<file path="config.mk">
export PLATFORM = asap7
export DESIGN_NAME = mem_port_arbiter
export DESIGN_NICKNAME = d
export VERILOG_FILES = /design/src/rtl/mips_mem_pkg.sv /design/src/rtl/mem_port_arbiter_prio.sv /design/src/rtl/mem_port_arbiter.sv
export SDC_FILE = /design/constraint.sdc
export NUM_CORES = 1
export LEC_CHECK = 0
export BUFFER_PORTS_ARGS = -buffer_cell BUFx2_ASAP7_75t_R
export CAP_MARGIN = 10
export CORE_MARGIN = 1.5
export CORE_UTILIZATION = 30
export CORNER = BC
export CTS_CLUSTER_SIZE = 40
export DETAILED_ROUTE_END_ITERATION = 8
export PLACE_DENSITY = 0.8
export RECOVER_POWER = 25
export SYNTH_ARGS = -nofsm -noshare
export SYNTH_HDL_FRONTEND = slang
export SYNTH_SLANG_ARGS = --single-unit
</file>
<file path="constraint.sdc">
# times in ps, capacitances in fF
create_clock -name clk1 -period 190 [get_ports clk1]
set_clock_uncertainty 15 [all_clocks]
set_input_delay 19 -clock clk1 [delete_from_list [all_inputs] [get_ports clk1]]
set_output_delay 19 -clock clk1 [all_outputs]
set_load 1 [all_outputs]
</file>
<file path="src/rtl/mips_mem_pkg.sv">
// mips_mem_pkg: shared types and defaults for the memory port arbiter
package mips_mem_pkg;
  localparam int MEM_LAT_DEF = 2;
  localparam int STARVE_MAX_DEF = 8;
  typedef enum logic [1:0] {OWN_NONE, OWN_DM, OWN_IF, OWN_DBG} owner_t;
  typedef enum logic [1:0] {S_IDLE, S_WAIT, S_RESP} state_t;
  function automatic owner_t win_owner(input logic [2:0] w);
    return w[0] ? OWN_DM : w[1] ? OWN_IF : w[2] ? OWN_DBG : OWN_NONE;
  endfunction
endpackage

</file>
<file path="src/rtl/mem_port_arbiter_prio.sv">
// mem_arb_prio: one-hot priority pick, dm > if > dbg unless dbg is promoted
module mem_arb_prio (
  input  logic [2:0] req,
  input  logic       promote,
  output logic [2:0] win
);
  always_comb
    win = (promote && req[2]) ? 3'b100 :
          req[0] ? 3'b001 :
          req[1] ? 3'b010 :
          req[2] ? 3'b100 : 3'b000;
endmodule

</file>
<file path="src/rtl/mem_port_arbiter.sv">
// mem_port_arbiter: single-outstanding arbiter of dm/fetch/debug onto one memory port
module mem_port_arbiter
  import mips_mem_pkg::*;
#(
  parameter int MEM_LAT = MEM_LAT_DEF,
  parameter int STARVE_MAX = STARVE_MAX_DEF
) (
  input  logic        clk1,
  input  logic        rst,
  input  logic        halt,
  input  logic        dm_req,
  input  logic        dm_we,
  input  logic [31:0] dm_addr,
  input  logic [31:0] dm_wdata,
  output logic        dm_gnt,
  input  logic        if_req,
  input  logic [31:0] if_addr,
  output logic        if_gnt,
  input  logic        dbg_req,
  input  logic        dbg_we,
  input  logic [31:0] dbg_addr,
  input  logic [31:0] dbg_wdata,
  output logic        dbg_gnt,
  output logic        dm_rvalid,
  output logic        if_rvalid,
  output logic        dbg_rvalid,
  output logic [31:0] rdata,
  output logic        stall_if,
  output logic        mem_en,
  output logic        mem_we,
  output logic [31:0] mem_addr,
  output logic [31:0] mem_wdata,
  input  logic [31:0] mem_rdata
);
  localparam int SW = $clog2(STARVE_MAX + 1);
  if (MEM_LAT < 1 || MEM_LAT > 7) begin : g_bad_lat
    $error("mem_port_arbiter: MEM_LAT must be 1..7");
  end
  state_t state;
  owner_t owner;
  logic [2:0] wcnt;
  logic [SW-1:0] starve;
  logic [2:0] reqs, win, gnt;
  logic idle, resp, promote;
  assign idle = state == S_IDLE && !rst;
  assign resp = state == S_RESP && !rst;
  assign promote = starve == SW'(STARVE_MAX);
  assign reqs = {dbg_req, if_req & ~halt, dm_req};
  mem_arb_prio u_prio (.req(reqs), .promote(promote), .win(win));
  assign gnt = idle ? win : 3'b000;
  assign dm_gnt = gnt[0];
  assign if_gnt = gnt[1];
  assign dbg_gnt = gnt[2];
  assign mem_en = |gnt;
  assign mem_we = gnt[0] ? dm_we : gnt[2] & dbg_we;
  assign mem_addr = gnt[0] ? dm_addr : gnt[1] ? if_addr : gnt[2] ? dbg_addr : 32'h0;
  assign mem_wdata = gnt[0] ? dm_wdata : gnt[2] ? dbg_wdata : 32'h0;
  assign dm_rvalid = resp && owner == OWN_DM;
  assign if_rvalid = resp && owner == OWN_IF;
  assign dbg_rvalid = resp && owner == OWN_DBG;
  assign rdata = mem_rdata;
  assign stall_if = if_req & ~if_gnt & ~halt;
  // starvation counts only denied IDLE cycles; it holds across a busy window
  always_ff @(posedge clk1) begin
    if (rst) begin
      state <= S_IDLE;
      owner <= OWN_NONE;
      wcnt <= '0;
      starve <= '0;
    end else begin
      starve <= (!dbg_req || gnt[2]) ? '0 : (idle && !promote) ? starve + SW'(1) : starve;
      case (state)
        S_IDLE: if (|gnt) begin
          owner <= win_owner(gnt);
          state <= (MEM_LAT == 1) ? S_RESP : S_WAIT;
          wcnt <= (MEM_LAT == 1) ? 3'd0 : 3'd1;
        end
        S_WAIT: if (wcnt == 3'(MEM_LAT - 1)) begin
          state <= S_RESP;
          wcnt <= '0;
        end else wcnt <= wcnt + 3'd1;
        default: begin
          state <= S_IDLE;
          owner <= OWN_NONE;
        end
      endcase
    end
  end
endmodule

</file>
==> qor.yml, run 1 <==
port_buffers: 240
dp_cells: 515
fin_crit_sh_pct: 132
die_w_um: 12.5
slowest_delay_ps: 50
finalNetCount: 671
ant_nets: 0
ios: 305
area_growth_pct: 76.8
clkPwrFrac_pct: 15.8
ys_top_cells_by_area: "AO221x2, AO32x1, AND4x1"
wirelength_m2_um: 426
ys_ff_latch: 11
clock_path_buffers: 2
fin_ws_ps: -61.7
wl_mm: 1.49
path_delay_family: "simple AND/OR/NAND/NOR gates"
slowest_stage: "OR5x2"
drtIter0Drc: 177
grt.total_usage_pct: 10.5
fillerInstances: 439
synth.distinct_cells: 33
fin_util_pct: 55.3
grt_pass1_vias: 3714
synth_area_per_cell_um2: 0.113
synthCells: 240
regToRegStartpoint: "starve[2]$_SDFFE_PP0P_"
stdcell_count: 538
fp.coreArea_um2: 86.8
period_minus_slack_ps: 252
drv_cap: 0
setup_viol: 69
crit_chain: "INVx2 -> OR5x2 -> AND3x2 -> BUFx6f -> AO221x2 -> BUFx2"
sw_frac_of_total_pct: 33.4
startpoint: "starve[2]$_SDFFE_PP0P_"
clk_pin_slew_ps: 18
setup-tns-final_ps: -3820
num_vias: 3965
async_flop_share_pct: 0
route.m4.wl_um: 283
start_util_pct: 31.3
synth_most_common_cell: "BUFx2"
gp_congestion: 0.578
wl_m3_um: 598
numCtsBuffers: 3
syn-cell-area_um2: 27.1
crit_cells: 6
drt-wirelength-per-cell_um: 2.77
globalRouteOverflowTotal: 0
slew-limit-headroom_pct: 82.6
hold_path_class: "in2reg"
maxSlewViolCount: 0
layout-drive-gt1-share_pct: 73.4
die_h_um: 12.5
hold_viol_final: 0
worstSetupPathType: "reg2out"
tightest_slew_ps: 55.8
p_int_uw: 384
r2r_cells: 5
seq_power_share_pct: 18.6
r2r-end: "owner[0]$_SDFFE_PP0P_"
failed_checks: "negative setup slack"
rsz0062_at_grt: "yes"
ir_drop_mv: 4.54
p_per_area_mw_per_mm2: 12000
routed_via_density: 7.37
ys_warn_count: 1
synth_nets: 440
tritoncts: "built"
crit_path_end_kind: "output pin"
dr.pass1.iters: 4
core.rowCount: 34
yosysSeqAreaShare_pct: 11.8
critPathMaxFanout: 14
hpwlAfterDp_mm: 1.21
ys_top_cells_by_count: "BUFx2, AND4x1, AO32x1"
cts_root_buf: "BUFx2"
worst_setup_path_start_kind: "register"
worstPathRequired_ps: 156
die_area_um2: 157
max_freq_mhz: 3970
diodes: 0
grt_pass1_wl_mm: 2.04
drc: 0
synth_ff_type: "DFFHQNx1"
status: "complete, but fails checks"
yosysTopAreaCell: "AO221x2"
grt_max_degree: 34
tritoncts_num_sinks: 11
critPathArrivalTime_ps: 218
p_comb_share_pct: 65.6
synth.top_cell.area_share_pct: 16.0
htreeDepth: 1
p_sw_uw: 193
power_leakage_nw: 32.7
r2r_slack_ps: 9
clk_latency_ps: 31
crit_buf_inv: 3
p_total_uw: 577
crit_end: "mem_addr[17]"
hold_ws_ps: 5.00
-- area by class of cell --
cell class              count  area, µm²  share of cell area (%)
flip-flops and latches     11       3.21                    6.68
multi-input cells         153       18.6                    38.7
inverters                  18      0.904                    1.88
repair buffers            284       22.9                    47.7
well taps                  68       1.98                    4.13
clock buffers               4      0.452                   0.942
-- through the flow --
step	cell area [µm²]	worst slack, ps
5_1_grt	48.0	-65.6
4_1_cts	47.5	-58.9
2_1_floorplan	27.3	-9.40
3_5_place_dp	44.2	-30.2
6_report	48.0	-61.7
3_3_place_gp	44.2	-26.1
-- what timing repair did --
item	CTS	global route
endpoints found under the hold margin	1	0
hold buffers	1	0
resized for setup	57	11
setup buffers	8	3
pin swaps	22	13
endpoints found under the setup margin	70	73
cloned	9	0
-- worst min-delay path by stage --
stage | startpoint | to | slack (ps) | cells past startpoint
after detailed placement | mem_rdata[10] | rdata[10] | 23 | 0
after floorplan | rst | wcnt[2]$_SDFFE_PP0P_ | 0.7 | 1
after global routing | dbg_req | starve[1]$_SDFFE_PP0P_ | 5 | 3
after global placement | mem_rdata[10] | rdata[10] | 23 | 0
final | dbg_req | owner[1]$_SDFFE_PP0P_ | 5 | 3
after CTS | dbg_req | starve[3]$_SDFFE_PP0P_ | 5 | 3
-- kinds of logic (layout without fill, tap and decap cells) --
| kind of cell | after synthesis | after routing | synth area share (%) |
|---|---|---|---|
| AO/OA/AOI/OAI | 85 | 85 | 41.3 |
| XOR/XNOR | 2 | 2 | 1.18 |
| buffers and inverters | 80 | 306 | 22.6 |
| flip-flops | 11 | 11 | 11.8 |
| AND/OR/NAND/NOR | 62 | 66 | 23.1 |
-- power groups by stage --
stage                     Clock [mW]  Combinational [mW]  Sequential (mW)
after floorplan                    0               0.203            0.111
after global placement             0               0.331            0.110
after detailed placement           0               0.334            0.110
after CTS                     0.0904               0.370            0.107
after global routing          0.0925               0.393            0.108
final                         0.0911               0.378            0.107
-- layer usage --
layer | vias to the layer above | track usage [%]
M3 | 457 | 19.7
M5 | 6 | 5.28
M6 | 0 | 0.122
M1 | 1429 | -
M7 | - | 0
M4 | 177 | 6.95
M2 | 1896 | 19.8
-- placed cells by master (no fill, tap or decap), types with 6 or more instances in the layout --
cell        n
AND3x1      6
AND4x1     35
AO21x1      6
AO221x2    27
AO32x1     35
BUFx2     207
BUFx3      64
BUFx6f     14
DFFHQNx1   11
INVx1      10
INVx2       8
-- flip-flops by register name, summed over array words and instances (netlist names) --
name    count
owner       2
state       2
wcnt        3
starve      4
-- tightest hold or removal path, delay by kind of cell --
family | cells | cell delay [ps]
compound gates | 2 | 31
buf+inv | 1 | 13
No activity file was read; power rests on OpenSTA's default activity.
==> inputs of run 2 (changes only) <==
--- a/config.mk
+++ b/config.mk
@@ -8,12 +8,14 @@
 export BUFFER_PORTS_ARGS = -buffer_cell BUFx2_ASAP7_75t_R
 export CAP_MARGIN = 10
 export CORE_MARGIN = 1.5
-export CORE_UTILIZATION = 30
+export CORE_UTILIZATION = 29
 export CORNER = BC
 export CTS_CLUSTER_SIZE = 40
 export DETAILED_ROUTE_END_ITERATION = 8
-export PLACE_DENSITY = 0.8
+export PLACE_DENSITY = 0.79
 export RECOVER_POWER = 25
 export SYNTH_ARGS = -nofsm -noshare
 export SYNTH_HDL_FRONTEND = slang
+export SYNTH_HIERARCHICAL = 1
+export SYNTH_MINIMUM_KEEP_SIZE = 0
 export SYNTH_SLANG_ARGS = --single-unit
==> run 2 against run 1 <==
Against the previous run: first-iteration DRC count shrank 45%; via count fell by 0.83%; the flow still finishes with violations (negative setup slack); worst hold slack gained 6.0 ps; area after synthesis decreased by 3.2%; critical endpoint is now mem_addr[26]; sequential power is 10% lower; die area is essentially flat; flip-flop and latch count stayed put; core utilization rose by 0.20 points; register-to-register slack worse by 34 ps; fmax shrank 9.0%; clock power fell by 36%; wire length up 1.0%.
==> qor.yml, run 2 <==
synth.top_cell.area_share_pct: 18.3  # +2.4 points
synth_fa_ha_area_share_pct: 0  # unchanged
port_buffers: 240  # unchanged
p_int_uw: 331  # -14%
slowest_stage: "DFFHQNx1"
gp_congestion: 0.581  # +0.54%
grt_pass1_wl_mm: 2.06  # +0.98%
mostFrequentLayoutCell: "BUFx2"
diodes: 0  # unchanged
ios: 305  # unchanged
ant_nets: 0  # unchanged
grt_pass1_vias: 3616  # -2.6%
drc: 0  # unchanged
power_leakage_nw: 32.8  # +0.40%
area_growth_pct: 84.4
hpwlAfterDp_mm: 1.21  # -0.17%
seq_power_share_pct: 19.9  # +1.3 points
p_total_uw: 483  # -16%
largest-register: "starve"
status: "complete, but fails checks"
slew-limit-headroom_pct: 81.4  # -1.2 points
dr.pass1.iters: 4  # unchanged
synth_compound_area_share_pct: 50.4  # +9.1 points
drt-wirelength-per-cell_um: 2.74  # -1.0%
p_per_area_mw_per_mm2: 9970  # -17%
synth_area_per_cell_um2: 0.107  # -5.2%
maxSlewViolCount: 0  # unchanged
synth-simple-area-share_pct: 15.3  # -7.8 points
clock_path_buffers: 2  # unchanged
yosysSeqAreaShare_pct: 12.2  # +0.39 points
yosysTopAreaCell: "AO221x1"
failed_checks: "negative setup slack"
finalNetCount: 682  # +1.6%
hold_viol_final: 0  # unchanged
start_util_pct: 30.1  # -1.2 points
synth_nets: 445  # +1.1%
numCtsBuffers: 3  # unchanged
top_regs: "starve x4, wcnt x3"
grt.total_usage_pct: 10.4  # -0.11 points
crit_chain: "INVx1 -> AND4x1 -> NAND2x1 -> AND3x2 -> INVx2 -> OR3x1 -> INVx2 -> BUFx6f -> AO221x1 -> OA21x2 -> BUFx3"
drv_cap: 0  # unchanged
synth_ff_type: "DFFHQNx1"
period_minus_slack_ps: 277  # +24.9 ps
die_area_um2: 157  # about the same
fin_ws_ps: -86.5  # -24.9 ps
routed_via_density: 7.16  # -2.8%
rsz0062_at_grt: "yes"
globalRouteOverflowTotal: 0  # unchanged
crit_path_end_kind: "output pin"
critPathMaxFanout: 13  # -1
path_delay_family: "simple AND/OR/NAND/NOR gates"
worstSetupPathType: "reg2out"
ys_top_cells_by_count: "BUFx2, OA21x2, AO221x1, AO32x1, INVx1"
layout-drive-gt1-share_pct: 72.8  # -0.64 points
setup_viol: 78  # +13%
cts_root_buf: "BUFx2"
async_flop_share_pct: 0  # unchanged
fin_crit_sh_pct: 146  # +13 points
synth_comb_area_leader: "compound AO/OA/AOI/OAI gates"
p_comb_share_pct: 68.1  # +2.5 points
clk_latency_ps: 30  # about the same
ys_warn_count: 33  # +32
dp_slack_ps: -57.6  # -27.3 ps
ys_top_cells_by_area: "AO221x1, AO32x1, OA21x2"
synth.distinct_cells: 25  # -24%
clk_pin_slew_ps: 16  # -2 ps
p_sw_uw: 152  # -21%
slowest_delay_ps: 37  # -13 ps
synth_xor_area_share_pct: 0.610  # -0.57 points
drtIter0Drc: 97  # -45%
syn-cell-area_um2: 26.3  # -3.2%
synthCells: 245  # +2.1%
die_w_um: 12.5  # about the same
fp.coreArea_um2: 87.2  # +0.57%
final_cell_mix: "BUFx2, BUFx3, OA21x2, AO32x1, AO221x1"
worst_setup_path_start_kind: "register"
num_vias: 3932  # -0.83%
ys_ff_latch: 11  # unchanged
crit_buf_inv: 5  # +2
largest_reg_flops: 4  # unchanged
core.rowCount: 34  # unchanged
tritoncts_num_sinks: 11  # unchanged
grt_max_degree: 34  # unchanged
ir_drop_mv: 2.78  # -39%
setup-tns-final_ps: -5484  # -1664 ps
tritoncts: "built"
clkPwrFrac_pct: 12.0  # -3.8 points
synth_most_common_cell: "BUFx2"
path_common_cell: "INVx2"
tightest_slew_ps: 59.6  # +3.87 ps
max_freq_mhz: 3620  # -9.0%
die_h_um: 12.5  # about the same
hold_path_class: "in2reg"
critPathArrivalTime_ps: 243  # +25 ps
sw_frac_of_total_pct: 31.5  # -2.0 points
htreeDepth: 1  # unchanged
wl_mm: 1.50  # +1.0%
worstPathRequired_ps: 156  # about the same
-- run 2: worst register-to-register path, stage by stage, from the launching register on --
cell and delay [ps]:
DFFHQNx1 35, INVx1 10, AND4x1 28, NAND2x1 10, AND2x2 19, BUFx3 14, OR3x1 22, OA211x2 27
AO21x1 18, AOI21x1 9
-- run 2: logic make-up (layout without fill, tap and decap cells) --
group           after synthesis  after routing
compound gates              111            111
xor+xnor                      1              1
buf+inv                      79            315
flops                        11             11
simple gates                 43             43
-- run 2: power by group through the flow --
stage          registers [mW]  clock network [mW]  logic [mW]
6_report               0.0963              0.0580       0.329
5_1_grt                0.0964              0.0614       0.342
4_1_cts                0.0962              0.0586       0.317
3_5_place_dp           0.0995                   0       0.285
3_3_place_gp           0.0993                   0       0.282
2_1_floorplan          0.0984                   0       0.160
-- run 2: per-stage QoR --
| stage | hold WS [ps] | instances | instance area [µm²] | util, % |
|---|---|---|---|---|
| after CTS | 10.3 | 541 | 47.1 | 54.0 |
| final | 11.0 | 549 | 48.4 | 55.5 |
| after floorplan | 15.4 | 245 | 26.5 | - |
| after global routing | 10.6 | 549 | 48.4 | 55.5 |
| after detailed placement | 23.0 | 523 | 44.1 | 50.5 |
| after global placement | 23.0 | 523 | 44.1 | 50.5 |
-- run 2: layout make-up --
cell class                      instances  area [µm²]
Tap cell                               68        1.98
Fill cell                             466        38.8
Clock buffer                            4       0.292
Sequential cell                        11        3.21
Multi-Input combinational cell        155        17.6
Timing Repair Buffer                  290        24.3
Inverter                               21        1.05
-- run 2: timing repair --
action                                  4_1_cts  5_1_grt
pin swaps                                     6       12
endpoints found under the hold margin         1        0
setup buffers                                 7       11
hold buffers                                  1        0
gates resized for setup                      80       28
endpoints found under the setup margin       78       78
gates cloned                                  7        1
-- run 2: worst paths after layout --
path,to,slack [ps],depth (start not counted),start
worst min register to register,state[1]$_SDFFE_PP0P_,30,1,wcnt[2]$_SDFFE_PP0P_
worst min-delay path,wcnt[1]$_SDFFE_PP0P_,11,4,rst
worst max-delay path,mem_addr[26],-87,11,starve[3]$_SDFFE_PP0P_
worst max register to register,wcnt[1]$_SDFFE_PP0P_,-25,9,starve[3]$_SDFFE_PP0P_
-- run 2: layer usage --
layer	wire length [µm]	track usage [%]
M6	7	0.529
M5	208	6.69
M3	559	17.7
M4	295	6.84
M2	433	20.1
M7	0	0
==> inputs of run 3 (changes only) <==
--- a/config.mk
+++ b/config.mk
@@ -7,6 +7,7 @@
 export LEC_CHECK = 0
 export BUFFER_PORTS_ARGS = -buffer_cell BUFx2_ASAP7_75t_R
 export CAP_MARGIN = 10
+export CORE_ASPECT_RATIO = 0.75
 export CORE_MARGIN = 1.5
 export CORE_UTILIZATION = 29
 export CORNER = BC
==> run 3 against run 2 <==
Against the previous run: register-to-register slack got worse by 23 ps; critical path depth down 3; combinational power down 2%; highest routed layer unchanged; the run still ends with negative setup slack unresolved; wire length decreased by 9.8%; first-iteration DRC count up 19%; final cell count decreased by 2.6%; worst hold slack worse by 7.6 ps; critical endpoint is now mem_addr[0]; worst setup slack got worse by 5.7 ps.
==> qor.yml, run 3 (synthesis gave the netlist of run 2 again) <==
num_vias: 3858  # -1.9%
gp_congestion: 0.591  # +1.6%
fin_area_um2: 48.1  # -0.63%
diodes: 0  # unchanged
htreeDepth: 1  # unchanged
drtIter0Drc: 115  # +19%
failed_checks: "negative setup slack"
dr.pass1.iters: 4  # unchanged
fin_ws_ps: -92.2  # -5.69 ps
top_layer: "M6"
drv_cap: 0  # unchanged
layout-drive-gt1-share_pct: 73.1  # +0.29 points
fin_util_pct: 54.2  # -1.3 points
routed_via_density: 7.21  # +0.69%
mostFrequentLayoutCell: "BUFx2"
hold_start: "rst"
wl_mm: 1.36  # -9.8%
power_leakage_nw: 32.9  # +0.35%
rsz0062_at_grt: "yes"
worstPathRequired_ps: 156  # about the same
p_sw_uw: 151  # -0.65%
ios: 305  # unchanged
tightest_slew_ps: 75.6  # +16.0 ps
r2r-end: "owner[0]$_SDFFE_PP0P_"
p_total_uw: 495  # +2.4%
p_comb_share_pct: 65.2  # -2.9 points
final_cell_mix: "BUFx2, BUFx3, OA21x2, AO32x1, AO221x1"
fp.coreArea_um2: 88.8  # +1.8%
p_per_area_mw_per_mm2: 10300  # +3.1%
sw_frac_of_total_pct: 30.5  # -0.94 points
tritoncts: "built"
critPathMaxFanout: 32  # +19
stdcell_count: 535  # -2.6%
numCtsBuffers: 3  # unchanged
crit_path_end_kind: "output pin"
critPathArrivalTime_ps: 248  # +6 ps
largest_reg_flops: 4  # unchanged
min_to: "starve[0]$_SDFFE_PP0P_"
period_minus_slack_ps: 282  # +5.69 ps
hold_depth: 4  # unchanged
max_freq_mhz: 3540  # -2.0%
ant_nets: 0  # unchanged
drc: 0  # unchanged
clock_path_buffers: 2  # unchanged
core.rowCount: 30  # -12%
route.m4.wl_um: 236  # -20%
r2r_slack_ps: -48  # -23 ps
globalRouteOverflowTotal: 0  # unchanged
clk_pin_slew_ps: 12  # -4 ps
postPlaceCellArea_um2: 43.3  # -1.7%
ir_drop_mv: 3.10  # +12%
largest-register: "starve"
wirelength_m2_um: 471  # +8.8%
tritoncts_num_sinks: 11  # unchanged
start_util_pct: 29.6  # -0.52 points
wl_m3_um: 515  # -7.9%
cts_root_buf: "BUFx4"
fin_crit_sh_pct: 149  # +3.0 points
setup_viol: 83  # +6.4%
area_growth_pct: 83.2
top_regs: "starve x4, wcnt x3"
grt_pass1_vias: 3650  # +0.94%
slew-limit-headroom_pct: 76.4  # -5.0 points
worstSetupPathType: "reg2out"
status: "complete, but fails checks"
drt-wirelength-per-cell_um: 2.54  # -7.4%
p_int_uw: 344  # +3.8%
die_w_um: 14.0  # +12%
grt_pass1_wl_mm: 1.94  # -5.8%
worst_setup_path_start_kind: "register"
hold_path_class: "in2reg"
hpwlAfterDp_mm: 1.08  # -11%
regToRegStartpoint: "starve[1]$_SDFFE_PP0P_"
maxSlewViolCount: 0  # unchanged
grt.total_usage_pct: 9.60  # -0.78 points
die_h_um: 11.2  # -10%
grt_max_degree: 34  # unchanged
seq_power_share_pct: 19.6  # -0.3 points
clkPwrFrac_pct: 15.2  # +3.2 points
port_buffers: 240  # unchanged
clk_latency_ps: 36  # +7 ps
die_area_um2: 157  # +0.38%
dp_cells: 511  # -2.3%
hold_viol_final: 0  # unchanged
finalNetCount: 676  # -0.88%
r2r_cells: 11  # +2
## run 3: area by class of cell
type	instances	area, µm²
Multi-Input combinational cell	155	17.7
Clock buffer	4	0.379
Sequential cell	11	3.21
Tap cell	60	1.75
Fill cell	452	40.6
Timing Repair Buffer	284	24.0
Inverter	21	1.09
## run 3: how the worst max path moves through the flow
stage	to	cells after the start	from	slack, ps
after global placement	mem_addr[1]	9	starve[1]$_SDFFE_PP0P_	-53
final	mem_addr[0]	8	starve[1]$_SDFFE_PP0P_	-92
after global routing	mem_addr[28]	10	starve[1]$_SDFFE_PP0P_	-100
after floorplan	mem_addr[15]	10	starve[0]$_SDFFE_PP0P_	-47
after CTS	mem_addr[27]	10	starve[1]$_SDFFE_PP0P_	-91
after detailed placement	mem_addr[22]	10	starve[1]$_SDFFE_PP0P_	-56
## run 3: power by group through the flow
stage                     Sequential [mW]  Combinational, mW  Clock, mW
after global routing               0.0972              0.335     0.0805
final                              0.0970              0.322     0.0753
after global placement             0.0992              0.279          0
after detailed placement           0.0994              0.281          0
after CTS                          0.0968              0.316     0.0759
after floorplan                    0.0984              0.160          0
## run 3: what timing repair did
item,in CTS,in global routing
hold buffers,1,0
cloned,8,0
gates resized for setup,108,10
setup buffers,5,6
endpoints found under the hold margin,1,0
pin swaps,41,16
setup endpoints to repair,78,83
## run 3: per-layer routing
| metal | GRT usage [%] | vias to the layer above |
|---|---|---|
| M4 | 6.77 | 139 |
| M1 | - | 1402 |
| M2 | 19.5 | 1900 |
| M6 | 0.717 | 0 |
| M3 | 16.3 | 401 |
| M7 | 0 | - |
| M5 | 4.51 | 16 |
## run 3: per-stage QoR
| step | TNS (ps) | worst slack (ps) | hold slack, ps |
|---|---|---|---|
| floorplan | -2557 | -46.5 | 15.4 |
| global placement | -3051 | -52.8 | 23.0 |
| detailed placement | -3272 | -56.1 | 23.0 |
| CTS | -5811 | -91.2 | 3.53 |
| global route | -6486 | -99.7 | 3.78 |
| finish | -5947 | -92.2 | 3.43 |
## run 3: worst max-delay path, stage by stage, from the launching register on
cell and delay (ps):
DFFHQNx1 43, AND4x1 19, NAND2x1 11, AND2x2 18, INVx2 6, OR3x2 28
BUFx3 27, OA21x2 30, BUFx3 14
